**src/rtl/lab_test_sequencer.sv**
```systemverilog
// lab_test_sequencer: walks one selected lab circuit (f, g or h) through every
// input vector, waits SETTLE cycles per vector, compares the observed output
// against the golden equation and reports the mismatch count and pass/fail.
// Optional feature: define SEQ_FAIL_LOG_EN to record the index of the first
// failing vector on first_fail/fail_valid (both tie to 0 otherwise).
module lab_test_sequencer #(
    parameter int unsigned SETTLE = 1
) (
    input  logic       clk,
    input  logic       rst,
    input  logic       start,
    input  logic       abort,
    input  logic [1:0] sel,
    input  logic       f,
    input  logic       g,
    input  logic       h,
    output logic       a,
    output logic       b,
    output logic       c,
    output logic       d,
    output logic       busy,
    output logic       done,
    output logic       pass,
    output logic [4:0] err_count,
    output logic [3:0] vec_idx,
    output logic [3:0] first_fail,
    output logic       fail_valid
);

    typedef enum logic [2:0] {
        ST_IDLE,
        ST_DRIVE,
        ST_SETTLE,
        ST_CHECK,
        ST_DONE
    } state_t;

    localparam logic [3:0] SETTLE_LAST = 4'(SETTLE - 1);

    state_t     r_state;
    state_t     w_next;
    logic [1:0] r_sel;
    logic [3:0] r_vec;          // registered stimulus {a,b,c,d}
    logic [3:0] r_vec_idx;
    logic [3:0] r_settle_cnt;
    logic [4:0] r_err_count;
    logic       r_done;
    logic       r_pass;

    logic [3:0] w_last_idx;
    logic [3:0] w_vec;
    logic       w_abort;
    logic       w_accept;
    logic       w_is_last;
    logic       w_settled;
    logic       w_va;
    logic       w_vb;
    logic       w_vc;
    logic       w_vd;
    logic       w_gold_f;
    logic       w_gold_g;
    logic       w_gold_h;
    logic       w_gold;
    logic       w_obs;
    logic       w_mismatch;

    assign w_abort   = abort && (r_state != ST_IDLE);
    assign w_accept  = (r_state == ST_IDLE) && start;
    assign w_is_last = (r_vec_idx == w_last_idx);
    assign w_settled = (r_settle_cnt == SETTLE_LAST);

    assign {w_va, w_vb, w_vc, w_vd} = r_vec;

    assign w_gold_f = w_va ^ w_vb;
    assign w_gold_g = (w_va & w_vc) | (w_vb & ~w_vc) | (w_va & w_vb);
    assign w_gold_h = ~((w_va & w_vb & w_vc) | ~(w_vc | w_vd)) | (w_vb & ~(w_vc | w_vd));

    // Per-circuit vector layout, last index and golden/observed selection
    always_comb begin
        w_last_idx = 4'd15;
        w_vec      = r_vec_idx;
        w_gold     = w_gold_h;
        w_obs      = h;
        case (r_sel)
            2'd0: begin
                w_last_idx = 4'd3;
                w_vec      = {r_vec_idx[1:0], 2'b00};
                w_gold     = w_gold_f;
                w_obs      = f;
            end
            2'd1: begin
                w_last_idx = 4'd7;
                w_vec      = {r_vec_idx[2:0], 1'b0};
                w_gold     = w_gold_g;
                w_obs      = g;
            end
            default: begin
                w_last_idx = 4'd15;
                w_vec      = r_vec_idx;
                w_gold     = w_gold_h;
                w_obs      = h;
            end
        endcase
        w_mismatch = (w_obs != w_gold);
    end

    // Next-state decode; abort outside IDLE overrides every other transition
    always_comb begin
        w_next = r_state;
        case (r_state)
            ST_IDLE: begin
                if (start) begin
                    w_next = (sel == 2'd3) ? ST_DONE : ST_DRIVE;
                end
            end
            ST_DRIVE:  w_next = ST_SETTLE;
            ST_SETTLE: begin
                if (w_settled) begin
                    w_next = ST_CHECK;
                end
            end
            ST_CHECK:  w_next = w_is_last ? ST_DONE : ST_DRIVE;
            ST_DONE:   w_next = ST_IDLE;
            default:   w_next = ST_IDLE;
        endcase
        if (w_abort) begin
            w_next = ST_IDLE;
        end
    end

    // State register
    always_ff @(posedge clk or posedge rst) begin
        if (rst) begin
            r_state <= ST_IDLE;
        end else begin
            r_state <= w_next;
        end
    end

    // Run datapath: sel latch, stimulus, settle timer, vector index, scoring
    always_ff @(posedge clk or posedge rst) begin
        if (rst) begin
            r_sel        <= '0;
            r_vec        <= '0;
            r_vec_idx    <= '0;
            r_settle_cnt <= '0;
            r_err_count  <= '0;
            r_done       <= 1'b0;
            r_pass       <= 1'b0;
        end else begin
            r_done <= 1'b0;
            if (w_abort) begin
                r_vec <= '0;
            end else begin
                case (r_state)
                    ST_IDLE: begin
                        if (start) begin
                            r_sel       <= sel;
                            r_vec_idx   <= '0;
                            r_err_count <= '0;
                            r_pass      <= 1'b0;
                        end
                    end
                    ST_DRIVE: begin
                        r_vec        <= w_vec;
                        r_settle_cnt <= '0;
                    end
                    ST_SETTLE: begin
                        r_settle_cnt <= r_settle_cnt + 4'd1;
                    end
                    ST_CHECK: begin
                        if (w_mismatch) begin
                            r_err_count <= r_err_count + 5'd1;
                        end
                        if (!w_is_last) begin
                            r_vec_idx <= r_vec_idx + 4'd1;
                        end
                    end
                    ST_DONE: begin
                        // done and pass are registered on the DONE exit edge
                        r_done <= 1'b1;
                        r_pass <= (r_sel != 2'd3) && (r_err_count == 5'd0);
                        r_vec  <= '0;
                    end
                    default: begin
                        r_vec <= '0;
                    end
                endcase
            end
        end
    end

`ifdef SEQ_FAIL_LOG_EN
    logic [3:0] r_first_fail;
    logic       r_fail_valid;

    // Capture the index of the first mismatching vector of the run
    always_ff @(posedge clk or posedge rst) begin
        if (rst) begin
            r_first_fail <= '0;
            r_fail_valid <= 1'b0;
        end else if (w_accept) begin
            r_first_fail <= '0;
            r_fail_valid <= 1'b0;
        end else if (!w_abort && (r_state == ST_CHECK) && w_mismatch && !r_fail_valid) begin
            r_first_fail <= r_vec_idx;
            r_fail_valid <= 1'b1;
        end
    end

    assign first_fail = r_first_fail;
    assign fail_valid = r_fail_valid;
`else
    assign first_fail = '0;
    assign fail_valid = 1'b0;
`endif

    assign {a, b, c, d} = r_vec;
    assign busy         = (r_state == ST_DRIVE) || (r_state == ST_SETTLE) || (r_state == ST_CHECK);
    assign done         = r_done;
    assign pass         = r_pass;
    assign err_count    = r_err_count;
    assign vec_idx      = r_vec_idx;

endmodule

```
**config.mk**
```make
export PLATFORM = ihp-sg13g2
export DESIGN_NAME = lab_test_sequencer
export DESIGN_NICKNAME = d
export VERILOG_FILES = /design/src/rtl/lab_test_sequencer.sv
export SDC_FILE = /design/constraint.sdc
export NUM_CORES = 1
export LEC_CHECK = 0
export ABC_AREA = 1
export BUFFER_PORTS_ARGS = -buffer_cell sg13g2_buf_2
export CORE_MARGIN = 30
export CORE_UTILIZATION = 57
export CTS_BUF_LIST = sg13g2_buf_4
export CTS_CLUSTER_SIZE = 5
export DETAILED_ROUTE_END_ITERATION = 10
export PLACE_DENSITY = 0.83
export SETUP_SLACK_MARGIN = 0.02
export SYNTH_ARGS = -nofsm -noshare
export SYNTH_HDL_FRONTEND = slang
export SYNTH_SLANG_ARGS = --single-unit
```
**constraint.sdc**
```tcl
create_clock -name clk -period 1.2 [get_ports clk]
set_input_delay 0.18 -clock clk [delete_from_list [all_inputs] [get_ports clk]]
set_output_delay 0.18 -clock clk [all_outputs]
set_load 0.02 [all_outputs]
```
After elaboration in Yosys (flattened, before gate mapping)
Index checks and enable logic that the tools add are counted.
Widths: inputs -> output; s select.

storage, ports and cells
  register bits after elaboration = 24
  output and inout port bits = 21
  input bits = 9
  word-level logic and storage cells = 83

cells by class
  add/subtract/negate cells = 3
  reduce and logical (&&, ||, !) cells = 19
  eq/ne operators = 15
  muxes and demuxes = 23
  bitwise operators = 15

operators with widths
  operator             count
  $pmux 4 s2           5
  $mux 3               5
  $mux 4               3
  $pmux 3 s4           1
  $mux 5               2
  $pmux 5 s2           1
  $add 4x1->4 const B  2
  $ne 2x2->1 const B   4
  $reduce_and 4->1     2
  $eq 3x2->1 const B   2
  $ne 3x3->1 const B   2
  $pmux 1 s2           3
  $reduce_and 3->1     2
  $reduce_bool 2->1    3
  $add 5x1->5 const B  1
  $and 1x1->1          5
  $logic_not 5->1      1
  $or 1x1->1           5
  $eq 4x4->1           1
  $logic_not 4->1      1
  $not 1->1            4
  $reduce_and 2->1     2
  $eq 3x1->1 const B   1
  $eq 3x3->1 const B   1
  other kinds (12)     16

Logic depth before layout (Yosys ltp)
Gate-level depths: netlist of run 1.

  word-level depth = 9
  depth in mapped cells = 11
  depth with buffers taken out = 11

Worst setup path after synthesis of run 1
No wires, ideal clock.

  path type = flip-flop to flip-flop
  from = reg r_vec[3]
  to = reg r_err_count[4], in the netlist err_count[4]
  data required time = 1.081 ns
  slack = 0.176 ns
  clock period less this slack = 1.024 ns
  path buffers = 0
  cell stages (with the launch flop) = 11
  data arrival time = 0.906 ns
  setup time = 0.119 ns
  cells stage by stage = dfrbpq_1 nand2_1 nand2_1 nor2_1 nor2_1 nand2_1 nand2b_1 nand3_1 nand2_2 nand2_1 nand2_1

on the way
  longest elaborated chain between the ends = 9
  elaborated cells on any way between the ends = 13
  those cells by class = 2 x eq/ne; 1 x mux; 9 x bitwise; 1 x reduce/logical

ends and longest elaborated chain
  item                          RTL line  RTL
  start: declaration            43        logic [3:0] r_vec;
  start signal: assignment      165       r_vec <= w_vec;
  $and 1x1->1                   75, 76
  $and 1x1->1                   76        assign w_gold_h = ~((w_va & w_vb & w_vc) | ~(w_vc | w_vd)) | (w_vb & ~(w_vc | w_vd));
  $or 1x1->1                    76
  $not 1->1                     76
  $or 1x1->1                    76
  $pmux 1 s2 *                  84        case (r_sel)
  $ne 1x1->1 *                  104       w_mismatch = (w_obs != w_gold);
  $ne 2x2->1 (no line) *        --
  $reduce_and 4->1 (no line) *  --
  end signal: assignment        173       r_err_count <= r_err_count + 5'd1;
  end: declaration              46        logic [4:0] r_err_count;

Every way passes the cells marked *; elsewhere a longest branch is shown, timed or not.
A chain may end at the register's enable or synchronous reset.

Worst setup path in the final report of run 1
  from = reg r_state[2]
  to = reg r_vec_idx[1], in the netlist vec_idx[1]

on the way
  longest elaborated chain between the ends = 4
  elaborated cells on any way between the ends = 10
  those cells by class = 3 x eq/ne; 1 x mux; 1 x bitwise; 5 x reduce/logical

ends and longest elaborated chain
  item                                                      RTL line  RTL
  start: declaration                                        40        state_t r_state;
  start signal: assignment                                  136       r_state <= w_next;
  branches (longest 4 deep; another with $reduce_and 4->1)  --
  end signal: assignment                                    176       r_vec_idx <= r_vec_idx + 4'd1;
  end: declaration                                          44        logic [3:0] r_vec_idx;

Several ways; the timed one is not identified.

==> results.json, run 1 <==
{
  "routedWlPerCell_um": 23.3,
  "worstHoldPathCells": 2,
  "syn_area_sq_um": 2580,
  "fmaxAchievable_mhz": 924,
  "endpoint_kind": "register",
  "drt-total-wl_um": 5400,
  "cp-start-kind": "register",
  "dp_hpwl_um": 4300,
  "synth_area_leaders": "dfrbpq_1 46%, nand2_1 12%, nand3_1 6.3%",
  "period_needed_ns": 1.08,
  "cts_tree": "built",
  "area_delta_synth_final_pct": 15.3,
  "drc": 0,
  "chipWidth_um": 127,
  "yosysMostFrequentCell": "nand2_1",
  "report.final.slew_viol_count": 0,
  "die_area_sq_um": 16200,
  "num_vias": 1337,
  "tns_ns": 0,
  "synthMuxAreaShare_pct": 0.703,
  "fin_skew_ns": 0.00360,
  "synth_cell_types": 25,
  "grt_usage_pct": 4.59,
  "required_ns": 1.27,
  "drv_cap": 0,
  "path_max_fanout": 7,
  "grt_pass1_wl_um": 8370,
  "cp_slowest_cell": "dfrbpq_2",
  "ys_ff_latch": 24,
  "yosys_warnings": 1,
  "drt_first_pass_iters": 4,
  "drv_fanout": 0,
  "ant_nets": 0,
  "cts.root.buffer_cell": "buf_4",
  "grt-ovfl-total": 0,
  "ir_worst_vdd_mv": 8.85,
  "period_share_pct": 90.2,
  "seqCellArea_sq_um": 1190,
  "outcome": "finished, final reports clean",
  "ioPinCount": 30,
  "vias_per_cell": 5.76,
  "reg2reg_from": "r_state[2]",
  "synth.top_cell.area_share_pct": 45.6,
  "drt-initial-drc-count": 83,
  "p_leak_nw": 95.6,
  "die_y_um": 127,
  "setup_violations": 0,
  "hold_end": "done",
  "syn_avg_cell_area_sq_um": 13.4,
  "multi_input_area_sq_um": 1220,
  "fp.coreArea_sq_um": 4290,
  "nets": 243,
  "clock_latency_ns": 0.20,
  "cts-buffers-inserted": 5,
  "synth_xor_area_share_pct": 1.13,
  "clk_pin_slew_ns": 0.05,
  "grt_pass1_vias": 1366,
  "cts_hold_buf": 0,
  "globalplace.congestion": 0.505,
  "synth_simple_gate_area_share_pct": 35.3,
  "r2r-end": "vec_idx[1]",
  "grt_max_degree": 9,
  "numPortBuffers": 24,
  "synth_common_cells": "44 x nand2_1, 24 x dfrbpq_1, 20 x inv_1, 20 x nor2_1, 18 x nand3_1",
  "critPathArrivalTime_ns": 1.15,
  "total_power_mw": 2.72,
  "antenna_found_initial": 0,
  "ys_seq_area_share_pct": 45.6,
  "rsz0062_at_grt": "false",
  "num_tap_cells": 0,
  "yosysTopAreaCell": "dfrbpq_1",
  "cts_buffer_depth": 2,
  "ys.flop_type": "dfrbpq_1",
  "min_from": "abort",
  "synth_cells": 192,
  "cts_sinks": 24,
  "synth_comb_area_leader": "simple AND/OR/NAND/NOR gates",
  "start_util_pct": 60.2,
  "max_stage_delay_ns": 0.22,
  "hold_path.class": "input pin to register",
  "post_route_cells_drive_above_1_share_pct": 23.7,
  "synth-compound-area-share_pct": 9.77,
  "worstMarginPinSlew_ns": 0.220,
  "rows": 17,
  "slew-limit-headroom_pct": 91.2,
  "path_cells": "inv_1 > nand2_2 > inv_1 > nand2b_2 > nand2_2 > a21oi_2 > buf_4 > nand3_1 > a21oi_1",
  "n_fill_cell": 223,
  "ff2ff_path_depth": 9,
  "critPathKind": "register to register",
  "h-tree-depth": 2,
  "p_per_area_nw_per_um2": 915,
  "diodes": 0,
  "reg2reg_slack_ns": 0.12,
  "finalHoldViolCount": 0
}
-- kinds of logic after synthesis --
kind of cell	after synthesis
compound gates	27
xor+xnor	2
buf+inv	28
flops	24
mux	1
other cells	1
simple gates	109
-- routing by layer --
layer	vias up	GRT usage (%)	wire, um
Metal5	-	0	0
Metal4	0	0.201	202
Metal3	39	7.53	2420
Metal2	591	11.0	2770
Metal1	707	-	-
-- how the worst max path moves through the flow --
stage / from / to / slack (ns)
after global routing: r_sel[1] / err_count[3] / 0.02
after CTS: r_state[2] / err_count[0] / 0.04
after global placement: r_sel[0] / err_count[1] / 0.13
after floorplan: r_vec[3] / err_count[4] / 0.18
final: r_state[2] / vec_idx[1] / 0.12
after detailed placement: r_sel[1] / err_count[1] / 0.02
-- report_power, final --
group	total [mW]	internal (mW)	switching (mW)
Combinational	0.910	0.336	0.575
Sequential	1.48	1.36	0.126
Clock	0.328	0.154	0.174
-- registers in the layout, summed over array words and instances, names as in the netlist --
name	cells
err_count	5
r_settle_cnt	4
r_vec	4
vec_idx	4
r_state	3
r_sel	2
done	1
pass	1
-- cell usage in the layout, fill, tap and decap left out, types with 2 or more instances in the layout --
master,instances
tielo,5
buf_4,7
nand3_1,18
nand3b_1,2
dfrbpq_1,17
inv_1,20
buf_1,11
nand2b_1,8
a21oi_2,2
nor2_2,3
nand2_1,42
dfrbpq_2,7
xnor2_1,2
nor2b_1,2
a21oi_1,13
nand2_2,8
o21ai_1,11
buf_2,24
nor3_1,3
nor2_1,20
-- timing repair --
item | CTS | global route
cloned | 0 | 0
setup buffers | 1 | 0
endpoints found under the setup margin | 5 | 9
pin swaps | 0 | 1
gates resized for setup | 0 | 12
-- area by class of cell --
cell class / count / share of cell area (%)
multi-input cells: 139 / 41.1
flip-flops and latches: 24 / 40.0
repair buffers: 37 / 11.0
inverters: 22 / 4.27
clock buffers: 5 / 2.44
tie cells: 5 / 1.22
-- worst max-delay path, delay by kind of cell (launching register included) --
family,cells,cell delay (ns)
AO/OA/AOI/OAI,2,0.18
buffers and inverters,3,0.28
flip-flops,1,0.22
AND/OR/NAND/NOR,4,0.27
-- through the flow --
stage | hold slack [ns] | area [sq um] | util (%) | setup WS, ns | instances
after CTS | 0.166 | 2940 | 68.6 | 0.0365 | 232
after floorplan | 0.243 | 2610 | - | 0.176 | 196
after detailed placement | 0.296 | 2850 | 66.6 | 0.0170 | 226
after global routing | 0.172 | 2970 | 69.4 | 0.0246 | 232
after global placement | 0.283 | 2850 | 66.6 | 0.125 | 226
final | 0.169 | 2970 | 69.4 | 0.117 | 232
No activity file was read; power rests on OpenSTA's default activity.
==> run 2, diff against run 1 <==
--- a/config.mk
+++ b/config.mk
@@ -12,7 +12,8 @@
 export CTS_BUF_LIST = sg13g2_buf_4
 export CTS_CLUSTER_SIZE = 5
 export DETAILED_ROUTE_END_ITERATION = 10
-export PLACE_DENSITY = 0.83
+export PLACE_DENSITY = 0.94
+export REMOVE_ABC_BUFFERS = 1
 export SETUP_SLACK_MARGIN = 0.02
 export SYNTH_ARGS = -nofsm -noshare
 export SYNTH_HDL_FRONTEND = slang
==> results.json, run 2 (same netlist as run 1, synthesis figures left out) <==
{
  "drt-total-wl_um": 5300,
  "cts_tree": "built",
  "die_y_um": 127,
  "antenna_found_initial": 0,
  "post_route_cells_drive_above_1_share_pct": 21.9,
  "drv_cap": 0,
  "globalplace.congestion": 0.506,
  "grt_pass1_vias": 1285,
  "cp_slowest_cell": "dfrbpq_1",
  "vias_per_cell": 5.97,
  "grt_max_degree": 8,
  "drt-initial-drc-count": 67,
  "drt_first_pass_iters": 4,
  "die_area_sq_um": 16200,
  "critPathArrivalTime_ns": 1.22,
  "hold_end": "done",
  "path_max_fanout": 6,
  "crit_buf_inv": 2,
  "crit_cells": 8,
  "max_stage_delay_ns": 0.22,
  "reg2reg_from": "r_state[1]",
  "period_needed_ns": 1.15,
  "dp_hpwl_um": 4280,
  "grt_usage_pct": 4.36,
  "diodes": 0,
  "ff2ff_path_depth": 8,
  "worst_hold_slack_ns": 0.167,
  "drv_fanout": 0,
  "dpl_cell_area_sq_um": 2850,
  "setup_violations": 0,
  "drc": 0,
  "final_cell_mix": "44 x nand2_1, 25 x buf_2, 20 x inv_1, 20 x nor2_1, 18 x nand3_1",
  "h-tree-depth": 2,
  "p_leak_nw": 94.7,
  "rows": 17,
  "numPortBuffers": 24,
  "slew-limit-headroom_pct": 91.0,
  "reg2reg_slack_ns": 0.05,
  "nets": 244,
  "worstMarginPinSlew_ns": 0.226,
  "report.final.slew_viol_count": 0,
  "worstHoldPathCells": 2,
  "period_share_pct": 95.6,
  "fmaxAchievable_mhz": 872,
  "fp.coreArea_sq_um": 4290,
  "area_delta_synth_final_pct": 14.6,
  "cts-buffers-inserted": 5,
  "p_int_mw": 1.83,
  "outcome": "finished, final reports clean",
  "endpoint_kind": "register",
  "critPathKind": "register to register",
  "swShare_pct": 32.1,
  "ioPinCount": 30,
  "dr_wl_metal4_um": 266,
  "largest_reg_flops": 5,
  "p_sw_mw": 0.864,
  "min_from": "abort",
  "clkPwrFrac_pct": 11.7,
  "clk_pin_slew_ns": 0.04,
  "p_per_area_nw_per_um2": 912,
  "final_common_cell": "nand2_1",
  "place_ws_ns": 0.0368,
  "metal3WireLength_um": 2330,
  "r2r-end": "err_count[3]",
  "start_util_pct": 60.2,
  "cp-start-kind": "register",
  "grt_pass1_wl_um": 7800,
  "ant_nets": 0,
  "seqPwrFrac_pct": 54.7,
  "num_vias": 1391,
  "hold_path.class": "input pin to register",
  "clock_latency_ns": 0.19,
  "routedWlPerCell_um": 22.7,
  "grt-ovfl-total": 0,
  "worst_slack_ns": 0.0529,
  "cts.root.buffer_cell": "buf_4",
  "wl_metal2_um": 2700,
  "num_tap_cells": 0,
  "path_cells": "inv_4 > nor2_2 > nand2_2 > inv_1 > nand3_1 > nand2_2 > nand2_1 > nand2_1",
  "required_ns": 1.27,
  "fin_skew_ns": 0.00328,
  "cts_buffer_depth": 2,
  "finalHoldViolCount": 0,
  "chipWidth_um": 127,
  "combinationalPowerShare_pct": 33.5,
  "cts_sinks": 24,
  "final_cell_area_sq_um": 2960,
  "ir_worst_vdd_mv": 12.1,
  "critPathTopFamily": "simple AND/OR/NAND/NOR gates",
  "n_fill_cell": 230,
  "total_power_mw": 2.70
}
-- run 2: changes by cell type in the layout (fill, tap and decap cells not counted) --
cell     before  now
buf_2        24   25
nand2_1      42   44
nand2_2       8    6
buf_4         7    5
buf_1        11   13
a21oi_1      13   14
a21oi_2       2    1
-- run 2: cell type report --
| cell class | count | area, sq um | share of cell area (%) |
|---|---|---|---|
| Multi-Input combinational cell | 139 | 1210 | 40.9 |
| Sequential cell | 24 | 1190 | 40.2 |
| Timing Repair Buffer | 38 | 321 | 10.9 |
| Inverter | 22 | 127 | 4.30 |
| Clock buffer | 5 | 72.6 | 2.46 |
| Tie cell | 5 | 36.3 | 1.23 |
-- run 2: power groups by stage --
stage	Sequential (mW)	Combinational [mW]	Clock (mW)
CTS	1.46	0.882	0.319
global route	1.49	0.991	0.341
global placement	1.47	0.848	0
detailed placement	1.48	0.875	0
floorplan	1.50	0.563	0
finish	1.48	0.903	0.317
-- run 2: worst max-delay path by stage --
stage | from | end | slack [ns]
finish | r_state[1] | err_count[3] | 0.05
CTS | r_state[0] | err_count[3] | 0.03
detailed placement | r_state[2] | err_count[3] | 0.04
global route | r_state[1] | err_count[3] | -0.01
floorplan | r_sel[1] | err_count[4] | 0.17
global placement | r_state[2] | err_count[1] | 0.12
-- run 2: metrics by stage --
step                      util, %  instances  TNS [ns]
after global routing         68.9        233   -0.0106
after floorplan                 -        190         0
final                        68.9        233         0
after detailed placement     66.6        226         0
after CTS                    68.3        231         0
after global placement       66.6        226         0
-- run 2: repair_timing --
action                                  4_1_cts  5_1_grt
gates resized for setup                       0        8
endpoints found under the setup margin        0        6
setup buffers                                 0        2
hold buffers                                  0        0
-- run 2: layer usage --
| layer | GRT usage, % | part of all wire (%) |
|---|---|---|
| Metal2 | 11.0 | 51 |
| Metal3 | 6.90 | 44 |
| Metal4 | 0 | 5.0 |
| Metal5 | 0 | 0 |
==> run 3, diff against run 2 <==
--- a/config.mk
+++ b/config.mk
@@ -8,11 +8,11 @@
 export ABC_AREA = 1
 export BUFFER_PORTS_ARGS = -buffer_cell sg13g2_buf_2
 export CORE_MARGIN = 30
-export CORE_UTILIZATION = 57
+export CORE_UTILIZATION = 55
 export CTS_BUF_LIST = sg13g2_buf_4
 export CTS_CLUSTER_SIZE = 5
 export DETAILED_ROUTE_END_ITERATION = 10
-export PLACE_DENSITY = 0.94
+export PLACE_DENSITY = 0.78
 export REMOVE_ABC_BUFFERS = 1
 export SETUP_SLACK_MARGIN = 0.02
 export SYNTH_ARGS = -nofsm -noshare
==> results.json, run 3 (same netlist as run 1, synthesis figures left out) <==
{
  "outcome": "finished, final reports clean",
  "grt_pass1_vias": 1337,
  "grt_max_degree": 8,
  "chipWidth_um": 128,
  "drv_fanout": 0,
  "numPortBuffers": 24,
  "cts.root.buffer_cell": "buf_4",
  "clk_pin_slew_ns": 0.05,
  "grt_pass1_wl_um": 7880,
  "h-tree-depth": 2,
  "num_vias": 1329,
  "clock_latency_ns": 0.20,
  "drt-initial-drc-count": 43,
  "required_ns": 1.28,
  "worstMarginPinSlew_ns": 0.201,
  "rsz0062_at_grt": "true",
  "worst_hold_slack_ns": 0.166,
  "ff2ff_path_depth": 10,
  "die_area_sq_um": 16500,
  "diodes": 0,
  "dr_wl_metal4_um": 118,
  "n_fill_cell": 259,
  "final_util_pct": 63.8,
  "reg2reg_from": "r_state[2]",
  "cts_hold_buf": 0,
  "critPathTopFamily": "simple AND/OR/NAND/NOR gates",
  "endpoint_kind": "register",
  "routedWlPerCell_um": 21.6,
  "cp-start-kind": "register",
  "drv_cap": 0,
  "rows": 18,
  "wl_metal2_um": 2660,
  "drc": 0,
  "metal3WireLength_um": 2280,
  "drt_first_pass_iters": 4,
  "fp.coreArea_sq_um": 4640,
  "area_delta_synth_final_pct": 14.8,
  "period_share_pct": 93.9,
  "period_needed_ns": 1.13,
  "busiest_layer": "Metal2",
  "finalHoldViolCount": 0,
  "largest_reg_flops": 5,
  "ant_nets": 0,
  "vias_per_cell": 5.68,
  "dp_hpwl_um": 4090,
  "use_metal2_pct": 10.4,
  "setup_violations": 0,
  "slew-limit-headroom_pct": 92.0,
  "seqCellArea_sq_um": 1180,
  "grtUsagemetal4_pct": 0,
  "grt_usage_pct": 4.34,
  "r2r-end": "err_count[0]",
  "worstHoldPathCells": 3,
  "max_stage_delay_ns": 0.24,
  "num_tap_cells": 0,
  "hold_end": "r_sel[1]",
  "p_leak_nw": 115,
  "tns_ns": 0,
  "drt-total-wl_um": 5060,
  "p_per_area_nw_per_um2": 904,
  "cts_tree": "built",
  "ir_worst_vdd_mv": 14.3,
  "path_max_fanout": 7,
  "cp_slowest_cell": "dfrbpq_1",
  "die_y_um": 128,
  "cts-buffers-inserted": 5,
  "crit_buf_inv": 3,
  "multi_input_area_sq_um": 1220,
  "final_common_cell": "nand2_1",
  "antenna_found_initial": 0,
  "nets": 245,
  "fin_skew_ns": 0.00574,
  "min_from": "sel[1]",
  "path_cells": "inv_1 > nand2_2 > inv_1 > nand2b_2 > nand2_1 > a21oi_2 > buf_2 > nand2_2 > nand2_1 > nand2_1",
  "critPathArrivalTime_ns": 1.20,
  "report.final.slew_viol_count": 0,
  "ioPinCount": 30,
  "cts_sinks": 24,
  "cts_buffer_depth": 2,
  "start_util_pct": 55.6,
  "post_route_cells_drive_above_1_share_pct": 20.5,
  "hold_path.class": "input pin to register",
  "fmaxAchievable_mhz": 888,
  "globalplace.congestion": 0.506,
  "critPathMostFrequentCell": "nand2_1",
  "grt-ovfl-total": 0,
  "critPathKind": "register to register",
  "final_cell_mix": "44 x nand2_1, 26 x buf_2, 22 x dfrbpq_1, 20 x inv_1, 20 x nor2_1",
  "reg2reg_slack_ns": 0.07,
  "grt_use_metal3_pct": 7.30
}
-- run 3: cell types whose count changed in the layout (fill, tap and decap cells not counted), sizes merged --
| cell | previous run | this run |
|---|---|---|
| buf | 43 | 44 |
-- run 3: per-stage QoR --
step                instance area, sq um  worst slack (ns)  std cells  power (mW)
CTS                                 2930            0.0468        232        2.67
global route                        2960           -0.0216        234        2.83
finish                              2960            0.0735        234        2.68
detailed placement                  2860            0.0624        227        2.34
global placement                    2860             0.101        227        2.31
floorplan                           2550             0.174        190        2.06
-- run 3: worst reg2reg max path, stage by stage, from the launching register on --
cell      delay (ns)
dfrbpq_1        0.24
inv_1           0.07
nand2_2         0.06
inv_1           0.07
nand2b_2        0.06
nand2_1         0.09
a21oi_2         0.10
buf_2           0.13
nand2_2         0.10
nand2_1         0.05
nand2_1         0.05
-- run 3: routing by layer --
layer / share of wire (%) / vias to the layer above
Metal5: 0 / -
Metal4: 2.3 / 0
Metal3: 45 / 19
Metal2: 53 / 602
Metal1: - / 708
-- run 3: repair_timing --
action	CTS	global route
setup endpoints to repair	0	9
resized for setup	0	4
setup buffers	0	2
-- run 3: how the worst max path moves through the flow --
stage               slack [ns]      endpoint  cells after the start  startpoint
global route             -0.02  err_count[0]                      9  r_state[0]
CTS                       0.05  err_count[0]                      9    r_sel[1]
global placement          0.10    vec_idx[1]                      9  r_state[2]
floorplan                 0.17  err_count[4]                     10    r_sel[1]
detailed placement        0.06  err_count[0]                     10  r_state[2]
finish                    0.07  err_count[0]                     10  r_state[2]
-- run 3: power by group --
| part | switching [mW] | total [mW] | internal, mW |
|---|---|---|---|
| combinational | 0.559 | 0.887 | 0.329 |
| clock | 0.168 | 0.322 | 0.154 |
| sequential | 0.121 | 1.47 | 1.35 |
-- run 3: area by class of cell --
| cell class | instances | share of cell area [%] |
|---|---|---|
| Timing Repair Buffer | 39 | 11.2 |
| Multi-Input combinational cell | 139 | 41.1 |
| Inverter | 22 | 4.29 |
| Sequential cell | 24 | 39.8 |
| Clock buffer | 5 | 2.45 |
| Tie cell | 5 | 1.23 |
